This design was run with a modified .lib file in place of the original IHP SG13G2 PDK's. Gate delays, capacitances and power were changed (see the excerpt below), so these are not the results of the original IHP SG13G2. The PDK's .lef, .gds and wire RC files are unchanged.

===== src/rtl/exc_commit_ctrl.sv =====
// Commit-stage exception/flush controller: arbitrates interrupt, synchronous exception,
// ERET and privileged refetch, pulses the CP0 exception record, then drains the pipe.
module exc_commit_ctrl #(
   parameter int unsigned DRAIN_CYCLES = 2,
   parameter logic [4:0]  EXCCODE_INT  = 5'h00
) (
   input  logic        clk,
   input  logic        reset,
   input  logic        commit_valid,
   output logic        commit_ready,
   input  logic [31:0] commit_pc,
   input  logic        commit_is_branch,
   input  logic        commit_in_ds,
   input  logic        commit_exc,
   input  logic [4:0]  commit_exccode,
   input  logic [31:0] commit_badvaddr,
   input  logic        commit_tlb_refill,
   input  logic        commit_is_eret,
   input  logic        commit_is_priv,
   input  logic [7:0]  int_pending,
   input  logic        cp0_exl,
   output logic        ex,
   output logic [4:0]  exccode,
   output logic        bd,
   output logic [31:0] ex_epc,
   output logic [31:0] badvaddr,
   output logic        tlb_refill,
   output logic        flush_exception,
   output logic        flush_eret,
   output logic        flush_priv
);

   localparam int unsigned CW = (DRAIN_CYCLES > 1) ? $clog2(DRAIN_CYCLES) : 1;

   typedef enum logic [1:0] {
      S_IDLE,
      S_FLUSH,
      S_DRAIN
   } state_t;

   state_t        state_q, state_d;
   logic [CW-1:0] cnt_q, cnt_d;
   logic [31:0]   ds_pc_q, ds_pc_d;
   logic          int_q, int_d;
   logic          ready_q, ready_d;
   logic          ex_q, ex_d;
   logic          fexc_q, fexc_d;
   logic          feret_q, feret_d;
   logic          fpriv_q, fpriv_d;
   logic [4:0]    code_q, code_d;
   logic          bd_q, bd_d;
   logic [31:0]   epc_q, epc_d;
   logic [31:0]   bad_q, bad_d;
   logic          tlb_q, tlb_d;

   logic          accept;
   logic [31:0]   insn_epc;

   always_comb begin
      state_d  = state_q;
      cnt_d    = cnt_q;
      ds_pc_d  = ds_pc_q;
      int_d    = |int_pending & ~cp0_exl;
      ready_d  = ready_q;
      ex_d     = 1'b0;
      fexc_d   = 1'b0;
      feret_d  = 1'b0;
      fpriv_d  = 1'b0;
      code_d   = code_q;
      bd_d     = bd_q;
      epc_d    = epc_q;
      bad_d    = bad_q;
      tlb_d    = tlb_q;
      accept   = commit_valid & ready_q;
      insn_epc = commit_in_ds ? ds_pc_q : commit_pc;

      case (state_q)
         S_IDLE: begin
            if (accept) begin
               if (commit_is_branch) ds_pc_d = commit_pc;
               // An interrupt pre-empts the instruction, so ERET/priv never execute under it.
               if (int_q) begin
                  ex_d   = 1'b1;
                  fexc_d = 1'b1;
                  code_d = EXCCODE_INT;
                  bd_d   = commit_in_ds;
                  epc_d  = insn_epc;
                  bad_d  = '0;
                  tlb_d  = 1'b0;
               end else if (commit_exc) begin
                  ex_d   = 1'b1;
                  fexc_d = 1'b1;
                  code_d = commit_exccode;
                  bd_d   = commit_in_ds;
                  epc_d  = insn_epc;
                  bad_d  = commit_badvaddr;
                  tlb_d  = commit_tlb_refill;
               end else if (commit_is_eret) begin
                  feret_d = 1'b1;
               end else if (commit_is_priv) begin
                  fpriv_d = 1'b1;
                  epc_d   = commit_in_ds ? ds_pc_q + 32'd8 : commit_pc + 32'd4;
               end
               if (int_q | commit_exc | commit_is_eret | commit_is_priv) begin
                  state_d = S_FLUSH;
                  ready_d = 1'b0;
               end
            end
         end
         S_FLUSH: begin
            cnt_d   = CW'(DRAIN_CYCLES - 1);
            state_d = S_DRAIN;
         end
         S_DRAIN: begin
            if (cnt_q == '0) begin
               state_d = S_IDLE;
               ready_d = 1'b1;
            end else begin
               cnt_d = cnt_q - CW'(1);
            end
         end
         default: begin
            state_d = S_IDLE;
            ready_d = 1'b1;
         end
      endcase
   end

   always_ff @(posedge clk) begin
      if (reset) begin
         state_q <= S_IDLE;
         cnt_q   <= '0;
         ds_pc_q <= '0;
         int_q   <= 1'b0;
         ready_q <= 1'b1;
         ex_q    <= 1'b0;
         fexc_q  <= 1'b0;
         feret_q <= 1'b0;
         fpriv_q <= 1'b0;
         code_q  <= '0;
         bd_q    <= 1'b0;
         epc_q   <= '0;
         bad_q   <= '0;
         tlb_q   <= 1'b0;
      end else begin
         state_q <= state_d;
         cnt_q   <= cnt_d;
         ds_pc_q <= ds_pc_d;
         int_q   <= int_d;
         ready_q <= ready_d;
         ex_q    <= ex_d;
         fexc_q  <= fexc_d;
         feret_q <= feret_d;
         fpriv_q <= fpriv_d;
         code_q  <= code_d;
         bd_q    <= bd_d;
         epc_q   <= epc_d;
         bad_q   <= bad_d;
         tlb_q   <= tlb_d;
      end
   end

   assign commit_ready    = ready_q;
   assign ex              = ex_q;
   assign exccode         = code_q;
   assign bd              = bd_q;
   assign ex_epc          = epc_q;
   assign badvaddr        = bad_q;
   assign tlb_refill      = tlb_q;
   assign flush_exception = fexc_q;
   assign flush_eret      = feret_q;
   assign flush_priv      = fpriv_q;

endmodule

===== config.mk =====
export PLATFORM = ihp-sg13g2
export DESIGN_NAME = exc_commit_ctrl
export DESIGN_NICKNAME = d
export VERILOG_FILES = /design/src/rtl/exc_commit_ctrl.sv
export SDC_FILE = /design/constraint.sdc
export NUM_CORES = 1
export LEC_CHECK = 0
export BUFFER_PORTS_ARGS = -buffer_cell sg13g2_buf_2
export CORE_UTILIZATION = 60
export DETAILED_ROUTE_END_ITERATION = 8
export LIB_FILES = /design/modified/sg13g2_stdcell_typ_1p20V_25C.lib
export PLACE_DENSITY = 0.95
export SLEW_MARGIN = 10
export SYNTH_ARGS = -nofsm -noshare
export SYNTH_HDL_FRONTEND = slang
export SYNTH_SLANG_ARGS = --single-unit

===== constraint.sdc =====
create_clock -name clk -period 2.25 [get_ports clk]
set_input_delay 0.1125 -clock clk [delete_from_list [all_inputs] [get_ports clk]]
set_output_delay 0.1125 -clock clk [all_outputs]
set_load 0.01 [all_outputs]

===== ihp-sg13g2_excerpts/config.mk =====
# Excerpt of ihp-sg13g2/config.mk
# A value set with ?= is a default, which the design's own settings replace.
export DONT_USE_CELLS += \
sg13g2_lgcp_1 \
sg13g2_sighold \
sg13g2_slgcp_1 \
sg13g2_dfrbp_2
export MIN_ROUTING_LAYER    ?= Metal2
export MAX_ROUTING_LAYER    ?= Metal5

===== ihp-sg13g2_excerpts/tech.lef =====
# Excerpt of ihp-sg13g2/lef/sg13g2_tech.lef
LAYER Metal2
  TYPE ROUTING ;
  DIRECTION VERTICAL ;
  PITCH 0.48 ;
  WIDTH 0.20 ;
END Metal2
LAYER Metal3
  TYPE ROUTING ;
  DIRECTION HORIZONTAL ;
  PITCH 0.42 ;
  WIDTH 0.20 ;
END Metal3
LAYER Metal4
  TYPE ROUTING ;
  DIRECTION VERTICAL ;
  PITCH 0.48 ;
  WIDTH 0.20 ;
END Metal4
LAYER Metal5
  TYPE ROUTING ;
  DIRECTION HORIZONTAL ;
  PITCH 0.42 ;
  WIDTH 0.20 ;
END Metal5
# Excerpt of ihp-sg13g2/lef/sg13g2_stdcell.lef
SITE CoreSite
  CLASS CORE ;
  SIZE 0.48 BY 3.78 ;
END CoreSite

===== ihp-sg13g2_excerpts/setRC.tcl =====
# Excerpt of ihp-sg13g2/setRC.tcl
# kohm/um and pF/um, for estimates until the routed wires are extracted.
set_layer_rc -layer Metal2 -resistance 2.53519E-03 -capacitance 1.69121E-04
set_layer_rc -layer Metal3 -resistance 1.54329E-03 -capacitance 1.82832E-04
set_layer_rc -layer Metal4 -resistance 6.31424E-04 -capacitance 1.66454E-04
set_layer_rc -layer Metal5 -resistance 6.84051E-04 -capacitance 8.57431E-05
set_wire_rc -signal -resistance 2.07259E-03 -capacitance 1.73072E-04
set_wire_rc -clock -resistance 2.48603E-03 -capacitance 1.44812E-04

===== ihp-sg13g2_excerpts/modified/cells.lib =====
/* modified .lib (not the original values) */
/* An excerpt, not the whole library; the values are the modified ones that the flow read. It holds,
   for a selection of cell families, the type with the most instances after synthesis of run 1. It
   also covers part of the worst setup path after synthesis of run 1. Delay tables are given for
   some arcs of that path, cut to the rows and columns near its slews and loads. The other tables
   are samples, cut to their first index points. Everything else is left out. */
/* /design/modified/sg13g2_stdcell_typ_1p20V_25C.lib (modified) */
library (sg13g2_stdcell_typ_1p20V_25C) {
  delay_model : table_lookup;
  capacitive_load_unit (1,pf);
  leakage_power_unit : "1pW";
  time_unit : "1ns";
  voltage_unit : "1V";
  input_threshold_pct_fall : 50;
  input_threshold_pct_rise : 50;
  nom_voltage : 1.2;
  output_threshold_pct_fall : 50;
  output_threshold_pct_rise : 50;
  slew_lower_threshold_pct_fall : 20;
  slew_lower_threshold_pct_rise : 20;
  slew_upper_threshold_pct_fall : 80;
  slew_upper_threshold_pct_rise : 80;
  power_lut_template (POWER_7x7ds1) {
    variable_1 : input_transition_time;
    variable_2 : total_output_net_capacitance;
  }
  lu_table_template (TIMING_DELAY_7x7ds1) {
    variable_1 : input_net_transition;
    variable_2 : total_output_net_capacitance;
  }
  power_lut_template (passive_POWER_7x1ds1) {
    variable_1 : input_transition_time;
  }
  cell (sg13g2_a21oi_1) {
    area : 9.072;
    cell_leakage_power : 164.847;
    pin (Y) {
      direction : "output";
      function : "!((A1*A2)+B1)";
      max_capacitance : 0.3;
      timing () {
        related_pin : "A1";
        timing_sense : negative_unate;
        timing_type : combinational;
        cell_rise (TIMING_DELAY_7x7ds1) {
          index_1 ("0.0186, 0.0966, 0.174");
          index_2 ("0.001, 0.0234");
          values ( \
            "0.0408119, 0.155472", \
            "0.0632036, 0.183711", \
            "0.0754608, 0.207453" \
          );
        }
      }
      internal_power () {
        related_pin : "B1";
        rise_power (POWER_7x7ds1) {
          index_1 ("0.0186, 0.0966, 0.174");
          index_2 ("0.001, 0.0234, 0.039");
          values ( \
            "0.00185202, 0.00222153, 0.00218744", \
            "0.00180293, 0.00201601, 0.00205567", \
            "0.0019301, 0.00195279, 0.00200193" \
          );
        }
      }
    }
    pin (A1) {
      direction : "input";
      capacitance : 0.00319476;
    }
    pin (A2) {
      direction : "input";
      capacitance : 0.00323246;
    }
    pin (B1) {
      direction : "input";
      capacitance : 0.00305099;
    }
  }
  cell (sg13g2_and2_1) {
    area : 9.072;
    cell_leakage_power : 242.194;
    pin (X) {
      direction : "output";
      function : "(A*B)";
      max_capacitance : 0.3;
    }
    pin (A) {
      direction : "input";
      capacitance : 0.00261884;
    }
    pin (B) {
      direction : "input";
      capacitance : 0.0026122;
    }
  }
  cell (sg13g2_and4_1) {
    area : 14.5152;
    pin (X) {
      direction : "output";
      function : "(A*B*C*D)";
      max_capacitance : 0.3;
      timing () {
        related_pin : "C";
        timing_sense : positive_unate;
        timing_type : combinational;
        cell_rise (TIMING_DELAY_7x7ds1) {
          index_1 ("0.0186, 0.0966");
          index_2 ("0.001, 0.0234");
          values ( \
            "0.124823, 0.201381", \
            "0.150866, 0.22769" \
          );
        }
      }
    }
    pin (A) {
      direction : "input";
      capacitance : 0.00244086;
    }
    pin (B) {
      direction : "input";
      capacitance : 0.00257066;
    }
    pin (C) {
      direction : "input";
      capacitance : 0.00256593;
    }
    pin (D) {
      direction : "input";
      capacitance : 0.00257412;
    }
  }
  cell (sg13g2_buf_1) {
    area : 7.2576;
    cell_leakage_power : 177.61;
    pin (X) {
      direction : "output";
      function : "A";
      max_capacitance : 0.3;
    }
    pin (A) {
      direction : "input";
      capacitance : 0.00258026;
    }
  }
  cell (sg13g2_buf_2) {
    area : 9.072;
    pin (X) {
      direction : "output";
      function : "A";
      max_capacitance : 0.6;
      timing () {
        related_pin : "A";
        timing_sense : positive_unate;
        timing_type : combinational;
        cell_rise (TIMING_DELAY_7x7ds1) {
          index_1 ("0.0186, 0.0966");
          index_2 ("0.001, 0.0468");
          values ( \
            "0.0515828, 0.116106", \
            "0.0860277, 0.151545" \
          );
        }
      }
    }
    pin (A) {
      direction : "input";
      capacitance : 0.00298596;
    }
  }
  cell (sg13g2_dfrbpq_1) {
    area : 48.9888;
    cell_leakage_power : 627.935;
    pin (Q) {
      direction : "output";
      function : "IQ";
      max_capacitance : 0.3;
      timing () {
        related_pin : "CLK";
        timing_sense : non_unate;
        timing_type : rising_edge;
        cell_rise (TIMING_DELAY_7x7ds1) {
          index_1 ("0.0186, 0.0966");
          index_2 ("0.001, 0.0234");
          values ( \
            "0.090661, 0.128502", \
            "0.112452, 0.150627" \
          );
        }
      }
    }
    pin (CLK) {
      direction : "input";
      capacitance : 0.00285277;
      internal_power () {
        rise_power (passive_POWER_7x1ds1) {
          index_1 ("0.0186, 0.0966");
          values ( \
            "0.0086165, 0.00831519" \
          );
        }
      }
    }
    pin (D) {
      direction : "input";
      capacitance : 0.00146221;
    }
    pin (RESET_B) {
      direction : "input";
      capacitance : 0.00523926;
    }
    ff (IQ,IQN) {
      clear : "RESET_B'";
      clocked_on : "CLK";
      next_state : "D";
    }
  }
  cell (sg13g2_inv_1) {
    area : 5.4432;
    cell_leakage_power : 92.6147;
    pin (Y) {
      direction : "output";
      function : "!(A)";
      max_capacitance : 0.3;
      timing () {
        related_pin : "A";
        timing_sense : negative_unate;
        timing_type : combinational;
        cell_rise (TIMING_DELAY_7x7ds1) {
          index_1 ("0.0186, 0.0966");
          index_2 ("0.001, 0.0234, 0.039");
          values ( \
            "0.0143953, 0.0594278, 0.0896959", \
            "0.0278834, 0.0891653, 0.120639" \
          );
        }
      }
    }
    pin (A) {
      direction : "input";
      capacitance : 0.00346961;
    }
  }
  cell (sg13g2_mux2_1) {
    area : 18.144;
    cell_leakage_power : 226.632;
    pin (X) {
      direction : "output";
      function : "(!S*A0)+(S*A1)";
      max_capacitance : 0.3;
      timing () {
        related_pin : "A0";
        timing_sense : positive_unate;
        timing_type : combinational;
        cell_rise (TIMING_DELAY_7x7ds1) {
          index_1 ("0.0186, 0.0966, 0.174");
          index_2 ("0.001, 0.0234, 0.039");
          values ( \
            "0.080873, 0.153164, 0.198604", \
            "0.117227, 0.189858, 0.235397", \
            "0.141965, 0.215511, 0.261196" \
          );
        }
      }
    }
    pin (A0) {
      direction : "input";
      capacitance : 0.00325324;
    }
    pin (A1) {
      direction : "input";
      capacitance : 0.00337499;
    }
    pin (S) {
      direction : "input";
      capacitance : 0.00590886;
    }
  }
  cell (sg13g2_nand2_1) {
    area : 7.2576;
    cell_leakage_power : 77.9958;
    pin (Y) {
      direction : "output";
      function : "!(A*B)";
      max_capacitance : 0.3;
      internal_power () {
        related_pin : "B";
        rise_power (POWER_7x7ds1) {
          index_1 ("0.0186, 0.0966");
          index_2 ("0.001, 0.0234");
          values ( \
            "0.00151534, 0.00162995", \
            "0.00139683, 0.0015242" \
          );
        }
      }
    }
    pin (A) {
      direction : "input";
      capacitance : 0.00349198;
    }
    pin (B) {
      direction : "input";
      capacitance : 0.00360353;
    }
  }
  cell (sg13g2_nand4_1) {
    area : 10.8864;
    pin (Y) {
      direction : "output";
      function : "!(A*B*C*D)";
      max_capacitance : 0.3;
      timing () {
        related_pin : "D";
        timing_sense : negative_unate;
        timing_type : combinational;
        cell_fall (TIMING_DELAY_7x7ds1) {
          index_1 ("0.0186, 0.0966");
          index_2 ("0.001, 0.0234, 0.039");
          values ( \
            "0.0572398, 0.180014, 0.264573", \
            "0.0750679, 0.20009, 0.284898" \
          );
        }
      }
    }
    pin (A) {
      direction : "input";
      capacitance : 0.00347395;
    }
    pin (B) {
      direction : "input";
      capacitance : 0.00364251;
    }
    pin (C) {
      direction : "input";
      capacitance : 0.00366517;
    }
    pin (D) {
      direction : "input";
      capacitance : 0.0036292;
    }
  }
  cell (sg13g2_nor2_1) {
    area : 7.2576;
    cell_leakage_power : 79.6066;
    pin (Y) {
      direction : "output";
      function : "!(A+B)";
      max_capacitance : 0.3;
    }
    pin (A) {
      direction : "input";
      capacitance : 0.00413532;
    }
    pin (B) {
      direction : "input";
      capacitance : 0.00396992;
    }
  }
  cell (sg13g2_nor4_1) {
    area : 10.8864;
    pin (Y) {
      direction : "output";
      function : "!(A+B+C+D)";
      max_capacitance : 0.3;
      timing () {
        related_pin : "B";
        timing_sense : negative_unate;
        timing_type : combinational;
        cell_rise (TIMING_DELAY_7x7ds1) {
          index_1 ("0.0186, 0.0966");
          index_2 ("0.001, 0.0234");
          values ( \
            "0.116522, 0.396707", \
            "0.142837, 0.424312" \
          );
        }
      }
    }
    pin (A) {
      direction : "input";
      capacitance : 0.00406198;
    }
    pin (B) {
      direction : "input";
      capacitance : 0.00408408;
    }
    pin (C) {
      direction : "input";
      capacitance : 0.00404237;
    }
    pin (D) {
      direction : "input";
      capacitance : 0.00385232;
    }
  }
  cell (sg13g2_o21ai_1) {
    area : 9.072;
    cell_leakage_power : 198.825;
    pin (Y) {
      direction : "output";
      function : "!((A1+A2)*B1)";
      max_capacitance : 0.3;
      timing () {
        related_pin : "A1";
        timing_sense : negative_unate;
        timing_type : combinational;
        cell_rise (TIMING_DELAY_7x7ds1) {
          index_1 ("0.0186, 0.0966, 0.174");
          index_2 ("0.001, 0.0234, 0.039");
          values ( \
            "0.0668415, 0.223627, 0.330984", \
            "0.0953483, 0.256032, 0.363672", \
            "0.113884, 0.283765, 0.391799" \
          );
        }
      }
    }
    pin (A1) {
      direction : "input";
      capacitance : 0.00370871;
    }
    pin (A2) {
      direction : "input";
      capacitance : 0.00367466;
    }
    pin (B1) {
      direction : "input";
      capacitance : 0.00353059;
    }
  }
  cell (sg13g2_or2_1) {
    area : 9.072;
    cell_leakage_power : 108.001;
    pin (X) {
      direction : "output";
      function : "(A+B)";
      max_capacitance : 0.3;
    }
    pin (A) {
      direction : "input";
      capacitance : 0.00338219;
    }
    pin (B) {
      direction : "input";
      capacitance : 0.00314705;
    }
  }
  cell (sg13g2_or4_1) {
    area : 14.5152;
    pin (X) {
      direction : "output";
      function : "(A+B+C+D)";
      max_capacitance : 0.3;
      timing () {
        related_pin : "C";
        timing_sense : positive_unate;
        timing_type : combinational;
        cell_fall (TIMING_DELAY_7x7ds1) {
          index_1 ("0.0186, 0.0966");
          index_2 ("0.001, 0.0234, 0.039");
          values ( \
            "0.13299, 0.202302, 0.235738", \
            "0.153492, 0.223314, 0.256614" \
          );
        }
      }
    }
    pin (A) {
      direction : "input";
      capacitance : 0.00354535;
    }
    pin (B) {
      direction : "input";
      capacitance : 0.0034211;
    }
    pin (C) {
      direction : "input";
      capacitance : 0.00337621;
    }
    pin (D) {
      direction : "input";
      capacitance : 0.00326374;
    }
  }
  cell (sg13g2_tiehi) {
    area : 7.2576;
    cell_leakage_power : 81.8732;
    pin (L_HI) {
      direction : "output";
      function : "1";
    }
  }
  cell (sg13g2_xnor2_1) {
    area : 14.5152;
    cell_leakage_power : 212.296;
    pin (Y) {
      direction : "output";
      function : "!(A^B)";
      max_capacitance : 0.3;
      timing () {
        related_pin : "B";
        timing_sense : non_unate;
        timing_type : combinational;
        cell_fall (TIMING_DELAY_7x7ds1) {
          index_1 ("0.174, 0.3294");
          index_2 ("0.001, 0.0234");
          values ( \
            "0.0733242, 0.18012", \
            "0.0912578, 0.225306" \
          );
        }
      }
    }
    pin (A) {
      direction : "input";
      capacitance : 0.00758942;
    }
    pin (B) {
      direction : "input";
      capacitance : 0.00686922;
    }
  }
}

(results with the modified .lib)
# Yosys cells after proc, flatten, opt, wreduce, memory -nomap -nowiden
# Cells that the tools add are included.
[word_totals]
register_bits = 111
in_bits = 87
output_inout_bits = 76
elab_cells = 72
[op_classes]
addsub = 3
eq_ne = 6
n_mux = 28
bitwise_logic = 9
reduce_logical = 13
[op_table]
columns = ["cell", "count"]
rows = [
  ["$mux 32", 8],
  ["$add 32x3->32 const B", 1],
  ["$add 32x4->32 const B", 1],
  ["$mux 1", 12],
  ["$mux 5", 2],
  ["$reduce_and 3->1", 3],
  ["$reduce_and 4->1", 2],
  ["$reduce_or 8->1", 1],
  ["$mux 2", 3],
  ["$ne 2x2->1 const B", 3],
  ["$pmux 2 s3", 1],
  ["$reduce_or 6->1", 1],
  ["$reduce_or 5->1", 1],
  ["$not 1->1", 4],
  ["$reduce_bool 2->1", 2],
  ["$ne 3x2->1 const B", 1],
  ["$or 1x1->1", 3],
  ["$pmux 1 s3", 1],
  ["$reduce_bool 3->1", 1],
  ["$reduce_or 3->1", 1],
  ["$and 1x1->1", 2],
  ["$eq 2x1->1 const B", 1],
  ["$eq 2x2->1 const B", 1],
  ["$logic_not 2->1", 1],
  ["other kinds (2)", 2],
]

# Longest topological paths before layout
# Gate-level depths: netlist of run 1.
[depth]
depth_word = 6
ltp_mapped = 9

# Least setup slack after synthesis of run 1
# OpenSTA, ideal clock, no wires.
[synth_path]
path_kind = "register to register"
startpoint = "register ds_pc_q[5]"
endpoint = "register epc_q[31] (netlist: ex_epc[31])"
setup_time_ps = 67
t_arrival_ps = 1094
t_required_ps = 2183
slack_ps = 1089
path_stages_with_launch = 9
n_path_buf = 2
cell_sequence = "dfrbpq_1 and4_1 buf_2 nand4_1 buf_4 nor4_1 xnor2_1 or4_1 nand3_1"
[synth_between]
elab_chain_cells = 6
[synth_rtl]
columns = ["item", "line", "rtl"]
rows = [
  ["start, declared", "43", "logic [31:0] ds_pc_q, ds_pc_d;"],
  ["start signal, assigned", "148", "ds_pc_q <= ds_pc_d;"],
  ["$add 32x4->32", "102", "epc_d = commit_in_ds ? ds_pc_q + 32'd8 : commit_pc + 32'd4;"],
  ["$mux 32", "102", ""],
  ["$mux 32", "100", "end else if (commit_is_priv) begin"],
  ["$mux 32", "98", "end else if (commit_is_eret) begin"],
  ["$mux 32", "90", "end else if (commit_exc) begin"],
  ["$mux 32", "82", "if (int_q) begin"],
  ["end signal, assigned", "157", "epc_q <= epc_d;"],
  ["end, declared", "52", "logic [31:0] epc_q, epc_d;"],
]
# Every way passes these cells. The select of a mux whose other input is x is not followed.
# A chain may end at the register's enable or synchronous reset.

# Worst setup path in the final report of run 1
[layout_path]
startpoint = "input commit_pc[11]"
endpoint = "register epc_q[24] (netlist: ex_epc[24])"
[layout_between]
elab_chain_cells = 6
[layout_rtl]
columns = ["item", "line", "rtl"]
rows = [
  ["start, declared", "11", "input logic [31:0] commit_pc,"],
  ["$add 32x3->32", "102", ""],
  ["$mux 32", "102", ""],
  ["$mux 32", "100", ""],
  ["$mux 32", "98", ""],
  ["$mux 32", "90", ""],
  ["$mux 32", "82", ""],
]
# Every way passes these cells. The select of a mux whose other input is x is not followed.

# Cells and area after synthesis of run 1, for the excerpt's cell types
[synth_cells_by_type]
columns = ["lib_cell", "count", "total_area_um2"]
rows = [
  ["nand2_1", 168, 1219.3],
  ["dfrbpq_1", 111, 5437.8],
  ["a21oi_1", 91, 825.6],
  ["buf_1", 54, 391.9],
  ["o21ai_1", 46, 417.3],
  ["xnor2_1", 30, 435.5],
  ["nor2_1", 26, 188.7],
  ["nand4_1", 24, 261.3],
  ["and2_1", 16, 145.2],
  ["mux2_1", 14, 254.0],
  ["inv_1", 12, 65.3],
  ["nor4_1", 9, 98.0],
  ["buf_2", 8, 72.6],
  ["and4_1", 4, 58.1],
  ["or2_1", 3, 27.2],
  ["or4_1", 1, 14.5],
  ["tiehi", 1, 7.3],
  ["types not in the excerpt (16)", 142, 1716.3],
  ["total", 760, 11635.7],
]

# Worst setup path after synthesis of run 1, arc by arc
# OpenSTA, ideal clock, no wires.
[synth_path_start]
path_kind = "register to register"
launch_clk_at_ns = 0.0000
[synth_arcs]
columns = ["lib_cell", "arc", "edges", "input_transition_ns", "fanout", "load_cap_pF", "cell_delay_ns", "out_arrival_ns"]
rows = [
  ["dfrbpq_1", "CLK to Q", "rise to rise", 0.0000, 4, 0.0178, 0.1138, 0.1138],
  ["and4_1", "C to X", "rise to rise", 0.0474, 1, 0.0030, 0.1414, 0.2552],
  ["buf_2", "A to X", "rise to rise", 0.0362, 6, 0.0215, 0.0883, 0.3435],
  ["nand4_1", "D to Y", "rise to fall", 0.0509, 4, 0.0164, 0.1494, 0.4929],
  ["buf_4", "A to X", "fall to fall", 0.1487, 10, 0.0477, 0.1381, 0.6310],
  ["nor4_1", "B to Y", "fall to rise", 0.0497, 1, 0.0069, 0.2009, 0.8319],
  ["xnor2_1", "B to Y", "rise to fall", 0.1950, 1, 0.0033, 0.0871, 0.9190],
  ["or4_1", "C to X", "fall to fall", 0.0448, 1, 0.0035, 0.1475, 1.0665],
  ["nand3_1", "C to Y", "fall to rise", 0.0349, 1, 0.0014, 0.0270, 1.0935],
]
[synth_capture]
t_arrival_ns = 1.0935
t_required_ns = 2.1829
slack_ns = 1.0894

(results with the modified .lib)
==> results of run 1 <==
[flip-flops by register name, indices dropped and copies added, names as in the netlist]
signal,cells
badvaddr,32
bd,1
cnt_q,1
commit_ready,1
ds_pc_q,32
ex_epc,32
exccode,5
flush_eret,1
flush_exception,1
flush_priv,1
int_q,1
state_q,2
tlb_refill,1
[per-layer routing]
metal	GRT usage	up-vias	routed length (um)
Metal5	0	-	62
Metal4	0.0178	8	3730
Metal3	0.190	558	12700
Metal2	0.393	3262	16300
Metal1	-	3276	-
[per-stage QoR]
stage	power [mW]	utilization	area (um^2)	std cells
after CTS	4.38	0.829	15700	1113
after global placement	2.76	0.735	13900	1032
after detailed placement	2.78	0.735	13900	1032
after global routing	4.55	0.832	15700	1116
final	4.42	0.832	15700	1116
after floorplan	2.56	-	12400	870
[worst max-delay path, cell delays in order]
cell	delay, ns
dlygate4sd3_1	0.34
buf_2	0.11
nand4_1	0.21
nor2_1	0.43
nand4_1	0.16
xor2_1	0.11
mux2_1	0.16
a221oi_1	0.15
[cells in the final DEF, fill, tap and decap left out, types with 2 or more instances in the layout]
| cell | synthesis | final |
|---|---|---|
| a21o_1 | 4 | 4 |
| a21oi_1 | 91 | 91 |
| a221oi_1 | 4 | 4 |
| a22oi_1 | 2 | 2 |
| and2_1 | 16 | 16 |
| and3_1 | 4 | 4 |
| and4_1 | 4 | 4 |
| buf_1 | 54 | 63 |
| buf_16 | 0 | 16 |
| buf_2 | 8 | 164 |
| dfrbpq_1 | 111 | 111 |
| dlygate4sd3_1 | 0 | 66 |
| inv_1 | 12 | 12 |
| mux2_1 | 14 | 14 |
| nand2_1 | 168 | 168 |
| nand2b_1 | 5 | 5 |
| nand3_1 | 27 | 27 |
| nand3b_1 | 39 | 39 |
| nand4_1 | 24 | 24 |
| nor2_1 | 26 | 26 |
| nor2_2 | 2 | 2 |
| nor2b_1 | 2 | 2 |
| nor3_1 | 18 | 18 |
| nor3_2 | 2 | 2 |
| nor4_1 | 9 | 9 |
| nor4_2 | 4 | 4 |
| o21ai_1 | 46 | 46 |
| or2_1 | 3 | 3 |
| or3_1 | 2 | 2 |
| tiehi | 1 | 111 |
| xnor2_1 | 30 | 30 |
| xor2_1 | 25 | 25 |
[layout make-up]
cell class,count,area share
clock buffer,18,0.0483
timing repair buffer,292,0.192
sequential,111,0.346
tie,111,0.0513
inverter,12,0.00416
multi-input combinational,572,0.358
[power by group]
group	switching, mW	total, mW	internal (mW)
logic	0.364	0.602	0.238
registers	0.0656	2.26	2.20
clock network	0.609	1.55	0.945
[logic make-up (layout without fill, tap and decap cells)]
| logic type | count (synthesis) | in the layout | synth area share |
|---|---|---|---|
| AND/OR/NAND/NOR | 356 | 356 | 0.275 |
| AO/OA/AOI/OAI | 147 | 147 | 0.118 |
| flip-flops | 111 | 111 | 0.467 |
| buffers and inverters | 76 | 322 | 0.0488 |
| XOR/XNOR | 55 | 55 | 0.0686 |
| multiplexers | 14 | 14 | 0.0218 |
| other | 1 | 111 | 0.000624 |
[path summary, 6_finish.rpt]
path                              from                        end  slack [ns]
min reg2reg     ex_epc[7]$_SDFFE_PP0P_     ex_epc[7]$_SDFFE_PP0P_        0.17
min                       commit_pc[8]    ds_pc_q[8]$_SDFFE_PP0P_        0.02
max                      commit_pc[11]    ex_epc[24]$_SDFFE_PP0P_        0.67
max reg2reg  commit_ready$_SDFFE_PP1P_  badvaddr[16]$_SDFFE_PP0P_        0.70
==> impl_metrics.yaml, run 1 <==
clock_tree:
  clock_latency_ns: 0.29
  cts_resized: 0
  cts_setup_buffers: 0
  cts-root-buf: "buf_8"
  cts_tree: "done"
  ctsHoldBuffers: 63
  h-tree-depth: 4
  cts_buffer_depth: 2
  cts_buffers: 17
  cts.clk_slew.worst_paths_ns: 0.03
  cts.sink_count: 111
routing:
  ant_nets: 0
  vias_per_cell: 6.37
  first_pass_iters: 5
  wire_per_inst_um: 29.3
  wl_mm: 32.7
  vias: 7104
  drtIter0Drc: 627
  drc: 0
floorplan:
  row_count: 36
  fp.dieW_um: 174
  die_area_um2: 30400
  num_io_pins: 163
  core_area_um2: 18900
  start_util: 0.616
  die_h_um: 174
  taps: 0
worst_hold_path:
  hold_class: "primary input to flop"
  min_path_cells: 3
critical_path:
  start_kind: "primary input"
  crit_required_ns: 2.46
  worstSetupEndpointType: "flop"
  path_class: "primary input to flop"
  arrival_ns: 1.78
  worstRegToRegCells: 8
  path_max_fanout: 8
global_route:
  grt_pass1_wl_mm: 49.4
  grt_max_degree: 17
  grt_pass1_vias: 6733
  grt_use_total: 0.143
  antenna_found_initial: 0
  grt_overflow_total: 0
sta:
  hold_slack_ns: 0.0156
  setup_violations: 0
  drv_fanout: 1
  period_minus_slack_ns: 1.58
  rsz0062_at_grt: "false"
  final-hold-violation-count: 0
  slew_viol_final: 0
  final.setup_skew_ns: 0.0126
  setup_slack_ns: 0.674
  tightest_slew_ns: 0.507
  finalCritPeriodShare: 0.700
  setup_tns_ns: 0
  max_freq_ghz: 0.635
  slew_headroom: 0.798
place:
  port_buffers: 162
  place_ws_ns: 0.787
  place_congestion: 0.597
  dp_hpwl_mm: 21.6
logic_synthesis:
  ys.flop_type: "dfrbpq_1"
  synth.largest_area_cell: "dfrbpq_1"
  synth_top_area_frac: 0.467
  yosys_warnings: 1
  avgSynthCellArea_um2: 15.3
  ys_seq_elements: 111
  seq_area_frac_synth: 0.467
  synth_area_leaders: "dfrbpq_1 (47%), nand2_1 (10%), a21oi_1 (7.1%)"
  yosysMostFrequentCell: "nand2_1"
  yosys-top-cells-count: "nand2_1 (168), dfrbpq_1 (111), a21oi_1 (91)"
  synth.cell_area_um2: 11600
  synthCells: 760
  ys_types: 33
cells_and_area:
  nNetsFinal: 1204
  regArea_um2: 5440
  num_antenna_cells: 0
  multi_input_area_um2: 5620
  syn_to_final_growth_pct: 35.0
  num-fill-cells: 626
  drive_gt1_frac: 0.169
status:
  status: "complete, but fails checks"
  violations: "fanout limit"
power:
  power_density_nw_per_um2: 281
  peakVddDrop_v: 0.0127
  power_leakage_nw: 463
run:
  maxCapViolations: 0
(Power assumes the default switching activity.)
==> inputs of run 2 (changes only) <==
- ABC_AREA: unset -> 1
- CORE_UTILIZATION: 60 -> 56
- PLACE_DENSITY: 0.95 -> 0.93
- clock period: 2.25 -> 1.6 ns (I/O delays scaled with it)
(results with the modified .lib)
==> impl_metrics.yaml, run 2 <==
routing:
  drc: 0
  wire_per_inst_um: 23.6
  drtIter0Drc: 700
  vias_per_cell: 5.67
  ant_nets: 0
  vias: 8167
  wl_mm: 34.0
  first_pass_iters: 5
clock_tree:
  cts.sink_count: 111
  clock_latency_ns: 0.29
  cts_tree: "done"
  cts.clk_slew.worst_paths_ns: 0.03
  cts_buffer_depth: 2
  cts-root-buf: "buf_8"
  cts_buffers: 17
  h-tree-depth: 4
critical_path:
  crit_required_ns: 1.83
  reg2reg_to: "ex_epc[28]$_SDFFE_PP0P_"
  r2r-start: "ds_pc_q[4]$_SDFFE_PP0P_"
  reg2reg_slack_ns: -0.11
  setup.worst_path.start: "ds_pc_q[4]$_SDFFE_PP0P_"
  crit_chain: "nand3_1, buf_1, inv_1, nand4_1, inv_1, nand4_1, nor2_2, nand3_1, inv_1, nand4_1, inv_1, nand4_1, inv_2, nand4_1, buf_2, inv_2, nand4_1, nand2_1, nand2b_2, nand3_1, nand2_1, nand2_1, nand2_1, inv_1"
  path_class: "flop to flop"
  critPathMaxStageDelay_ns: 0.13
  crit_slowest_cell: "nand4_1"
  arrival_ns: 1.93
  path_buf_inv: 9
  worstSetupEndpointType: "flop"
  path_max_fanout: 3
  crit_path_frequent_cell: "nand4_1"
  start_kind: "flop"
  worstRegToRegCells: 24
  cp_top_family: "simple AND/OR/NAND/NOR gates"
sta:
  slew_viol_final: 0
  final-hold-violation-count: 0
  setup_tns_ns: -0.601
  rsz0062_at_grt: "true"
  max_freq_ghz: 0.586
  setup_slack_ns: -0.106
  finalCritPeriodShare: 1.07
  setup_violations: 9
  period_minus_slack_ns: 1.71
  final.setup_skew_ns: 0.00719
  tightest_slew_ns: 0.362
  slew_headroom: 0.856
  drv_fanout: 1
global_route:
  grt_pass1_vias: 7901
  grt_pass1_wl_mm: 52.5
  grt_overflow_total: 0
  grt_use_total: 0.133
  grt_max_degree: 17
  antenna_found_initial: 0
cells_and_area:
  drive_gt1_frac: 0.143
  mostFrequentLayoutCell: "nand2_1"
  multi_input_area_um2: 5560
  num_antenna_cells: 0
  mostFrequentLayoutCells: "nand2_1 (248), inv_1 (235), buf_2 (171)"
  num-fill-cells: 915
  nNetsFinal: 1529
  finish.instance_area_um2: 17200
  syn_to_final_growth_pct: 35.3
  regArea_um2: 5440
logic_synthesis:
  synth_top_area_frac: 0.428
  yosysMostFrequentCell: "nand2_1"
  synth.cell_area_um2: 12700
  yosys_warnings: 1
  seq_area_frac_synth: 0.428
  avgSynthCellArea_um2: 12.3
  synth.largest_area_cell: "dfrbpq_1"
  ys.flop_type: "dfrbpq_1"
  ys_seq_elements: 111
  yosys-top-cells-count: "nand2_1 (251), inv_1 (237), nand3_1 (170)"
  synth_area_leaders: "dfrbpq_1 (43%), nand2_1 (14%), nand3_1 (12%)"
  synthCells: 1031
  ys_types: 21
floorplan:
  core_area_um2: 22100
  num_io_pins: 163
  row_count: 39
  start_util: 0.574
  taps: 0
  die_h_um: 186
  fp.dieW_um: 186
  die_area_um2: 34500
worst_hold_path:
  holdCritStartpoint: "commit_pc[22]"
  hold_class: "primary input to flop"
  whs_endpoint: "ds_pc_q[22]$_SDFFE_PP0P_"
  min_path_cells: 5
power:
  power_density_nw_per_um2: 381
  peakVddDrop_v: 0.0185
  p_total_mw: 6.56
  power_leakage_nw: 606
place:
  port_buffers: 162
  place_congestion: 0.522
  dpl_cell_area_um2: 15300
  dp_hpwl_mm: 23.5
run:
  maxCapViolations: 0
status:
  violations: "fanout limit, setup timing"
  status: "complete, but fails checks"
-- run 2: worst max-delay path by stage --
| stage | endpoint | depth (start not counted) | slack [ns] |
|---|---|---|---|
| 3_5_place_dp | ex_epc[28]$_SDFFE_PP0P_ | 24 | -0.06 |
| 3_3_place_gp | ex_epc[29]$_SDFFE_PP0P_ | 24 | 0.02 |
| 4_1_cts | ex_epc[28]$_SDFFE_PP0P_ | 23 | -0.01 |
| 6_report | ex_epc[28]$_SDFFE_PP0P_ | 24 | -0.11 |
| 2_1_floorplan | ex_epc[28]$_SDFFE_PP0P_ | 22 | 0.0006 |
| 5_1_grt | ex_epc[29]$_SDFFE_PP0P_ | 24 | -0.27 |
-- run 2: power breakdown --
group	internal (mW)	switching, mW
sequential	3.17	0.105
clock	1.33	0.821
combinational	0.417	0.721
total	4.91	1.65
-- run 2: logic make-up (layout without fill, tap and decap cells) --
kind of cell,count (synthesis),after routing,share of synthesized area
compound gates,115,115,0.100
simple gates,506,506,0.333
flops,111,111,0.428
other cells,1,111,0.000571
xor+xnor,2,2,0.00228
buf+inv,296,596,0.136
-- run 2: worst min-delay path, cell delays in order --
cell     delay [ns]
buf_2          0.08
inv_1          0.05
nand2_1        0.04
nand3_1        0.03
inv_1          0.02
-- run 2: layer usage --
metal	wire length, um	vias up	GRT usage	part of all wire
Metal1	-	4035	-	-
Metal2	16000	3639	0.330	0.47
Metal3	14700	485	0.198	0.43
Metal4	3320	8	0.0203	0.098
Metal5	10	-	0	0.00029
-- run 2: final cells by class --
type / instances / share of cell area
multi-input cells: 623 / 0.323
repair buffers: 339 / 0.194
tie cells: 111 / 0.0468
flip-flops and latches: 111 / 0.316
inverters: 239 / 0.0761
clock buffers: 18 / 0.0441
-- run 2: stage by stage --
stage                     setup WS (ns)  utilization  instances  hold WS [ns]
after floorplan                0.000580            -       1141         0.135
after global placement           0.0182        0.690       1343         0.207
after detailed placement        -0.0616        0.690       1343         0.214
after CTS                       -0.0113        0.777       1444       0.00136
after global routing             -0.273        0.777       1441       0.00673
final                            -0.106        0.777       1441        0.0153
-- run 2: what timing repair did --
| item | 4_1_cts | 5_1_grt |
|---|---|---|
| gates resized for setup | 7 | 6 |
| pin swaps | 6 | 9 |
| endpoints found under the setup margin | 5 | 13 |
| hold buffers | 60 | 0 |
| setup buffers | 23 | 3 |
| hold endpoints to repair | 59 | 0 |
==> inputs of run 3 (changes only) <==
- CELL_PAD_IN_SITES_DETAIL_PLACEMENT: unset -> 0
- CELL_PAD_IN_SITES_GLOBAL_PLACEMENT: unset -> 1
- CORE_UTILIZATION: 56 -> 42
- GPL_TIMING_DRIVEN: unset -> 0
(results with the modified .lib)
==> impl_metrics.yaml, run 3 (synthesis results as in run 2) <==
status:
  status: "complete, but fails checks"
  violations: "fanout limit, setup timing"
worst_hold_path:
  hold_class: "primary input to flop"
  holdCritStartpoint: "commit_pc[23]"
cells_and_area:
  num-fill-cells: 1660
  drive_gt1_frac: 0.145
  final_util: 0.593
  mostFrequentLayoutCells: "nand2_1 (241), inv_1 (234), nand3_1 (170)"
  finish.instance_area_um2: 17500
  num_antenna_cells: 0
  syn_to_final_growth_pct: 37.4
  fin_cells: 1463
  mostFrequentLayoutCell: "nand2_1"
  nNetsFinal: 1551
global_route:
  grt_pass1_wl_mm: 54.8
  grt_use_total: 0.109
  grt_max_degree: 17
  antenna_found_initial: 0
  grt_pass1_vias: 7770
  grt_overflow_total: 0
floorplan:
  start_util: 0.431
  row_count: 45
  num_io_pins: 163
  fp.dieW_um: 209
  die_h_um: 209
  core_area_um2: 29500
  die_area_um2: 43700
  taps: 0
power:
  power_leakage_nw: 1180
  p_total_mw: 6.63
  peakVddDrop_v: 0.00704
  power_density_nw_per_um2: 380
clock_tree:
  clock_latency_ns: 0.29
  cts_buffers: 17
  cts_buffer_depth: 2
  cts_tree: "done"
  cts.sink_count: 111
  cts-root-buf: "buf_8"
  h-tree-depth: 4
  cts.clk_slew.worst_paths_ns: 0.03
sta:
  slew_headroom: 0.881
  slew_viol_final: 0
  tightest_slew_ns: 0.297
  setup_violations: 8
  hold_slack_ns: 0.0194
  final-hold-violation-count: 0
  finalCritPeriodShare: 1.11
  setup_slack_ns: -0.172
  final.setup_skew_ns: 0.00601
  rsz0062_at_grt: "true"
  setup_tns_ns: -1.05
  drv_fanout: 1
  period_minus_slack_ns: 1.77
  max_freq_ghz: 0.564
routing:
  first_pass_iters: 5
  dr_wl_metal3_mm: 16.0
  wl_mm: 36.1
  wl_metal4_mm: 2.29
  wl_metal2_mm: 17.8
  vias: 7991
  wire_per_inst_um: 24.7
  vias_per_cell: 5.46
  drtIter0Drc: 577
  drc: 0
  ant_nets: 0
critical_path:
  path_max_fanout: 4
  setup.worst_path.start: "ds_pc_q[3]$_SDFFE_PP0P_"
  arrival_ns: 2.00
  r2r-start: "ds_pc_q[3]$_SDFFE_PP0P_"
  reg2reg_slack_ns: -0.17
  path_class: "flop to flop"
  crit_required_ns: 1.83
  start_kind: "flop"
  worstSetupEndpointType: "flop"
place:
  dp_hpwl_mm: 27.5
  place_congestion: 0.563
  place_ws_ns: -0.416
  dpl_cell_area_um2: 15300
  port_buffers: 159
  dpl.cell_count: 1352
run:
  maxCapViolations: 0
[run 3: cell types whose count changed in the layout (fill, tap and decap cells not counted), sizes merged]
cell and change:
buf +15, dlygate4sd3 +7
[run 3: final cells by class]
cell class                      count  area (um^2)  share of cell area
Buffer                             57          428              0.0245
Clock buffer                       18          758              0.0434
Inverter                          239         1310              0.0750
Multi-Input combinational cell    623         5580               0.320
Sequential cell                   111         5450               0.312
Tie cell                          111          806              0.0461
Timing Repair Buffer              304         3140               0.179
[run 3: power breakdown]
| part | total (mW) | internal, mW | switching [mW] |
|---|---|---|---|
| Clock | 2.19 | 1.33 | 0.858 |
| Sequential | 3.26 | 3.17 | 0.0962 |
| Combinational | 1.18 | 0.436 | 0.747 |
| Total | 6.63 | 4.93 | 1.70 |
[run 3: path summary, 6_finish.rpt]
| path | to | depth (start not counted) |
|---|---|---|
| hold reg to reg | ex_epc[31]$_SDFFE_PP0P_ | 4 |
| setup reg to reg | ex_epc[29]$_SDFFE_PP0P_ | 23 |
| setup / recovery | ex_epc[29]$_SDFFE_PP0P_ | 23 |
| hold / removal | ds_pc_q[23]$_SDFFE_PP0P_ | 5 |
[run 3: worst max-delay path, cell delays in order, from the launching register on]
cell and delay [ns]:
dfrbpq_2 0.11, nand3_1 0.08, inv_1 0.03, nand4_1 0.10
inv_1 0.04, nand4_1 0.13, nor2_2 0.11, nand3_1 0.10
inv_1 0.03, nand4_1 0.12, inv_1 0.04, nand4_1 0.12
inv_2 0.05, nand4_1 0.16, buf_2 0.14, inv_1 0.03
nand4_1 0.08, nand2_1 0.04, nand3_1 0.05, nand3_1 0.03
nand2_1 0.04, nand2_1 0.03, nand2b_1 0.04, inv_1 0.02
[run 3: layer usage]
layer   vias up  track usage  share of wire
Metal1     4083            -              -
Metal3      326        0.173           0.44
Metal4        4      0.00321          0.063
Metal2     3578        0.270           0.49
Metal5        -            0        0.00019
[run 3: timing repair]
action                                 4_1_cts  5_1_grt
hold buffers                                67        0
endpoints found under the hold margin       66        0
pin swaps                                   11       12
setup buffers                               32       11
gates resized for setup                     10       18
setup endpoints to repair                   23       34
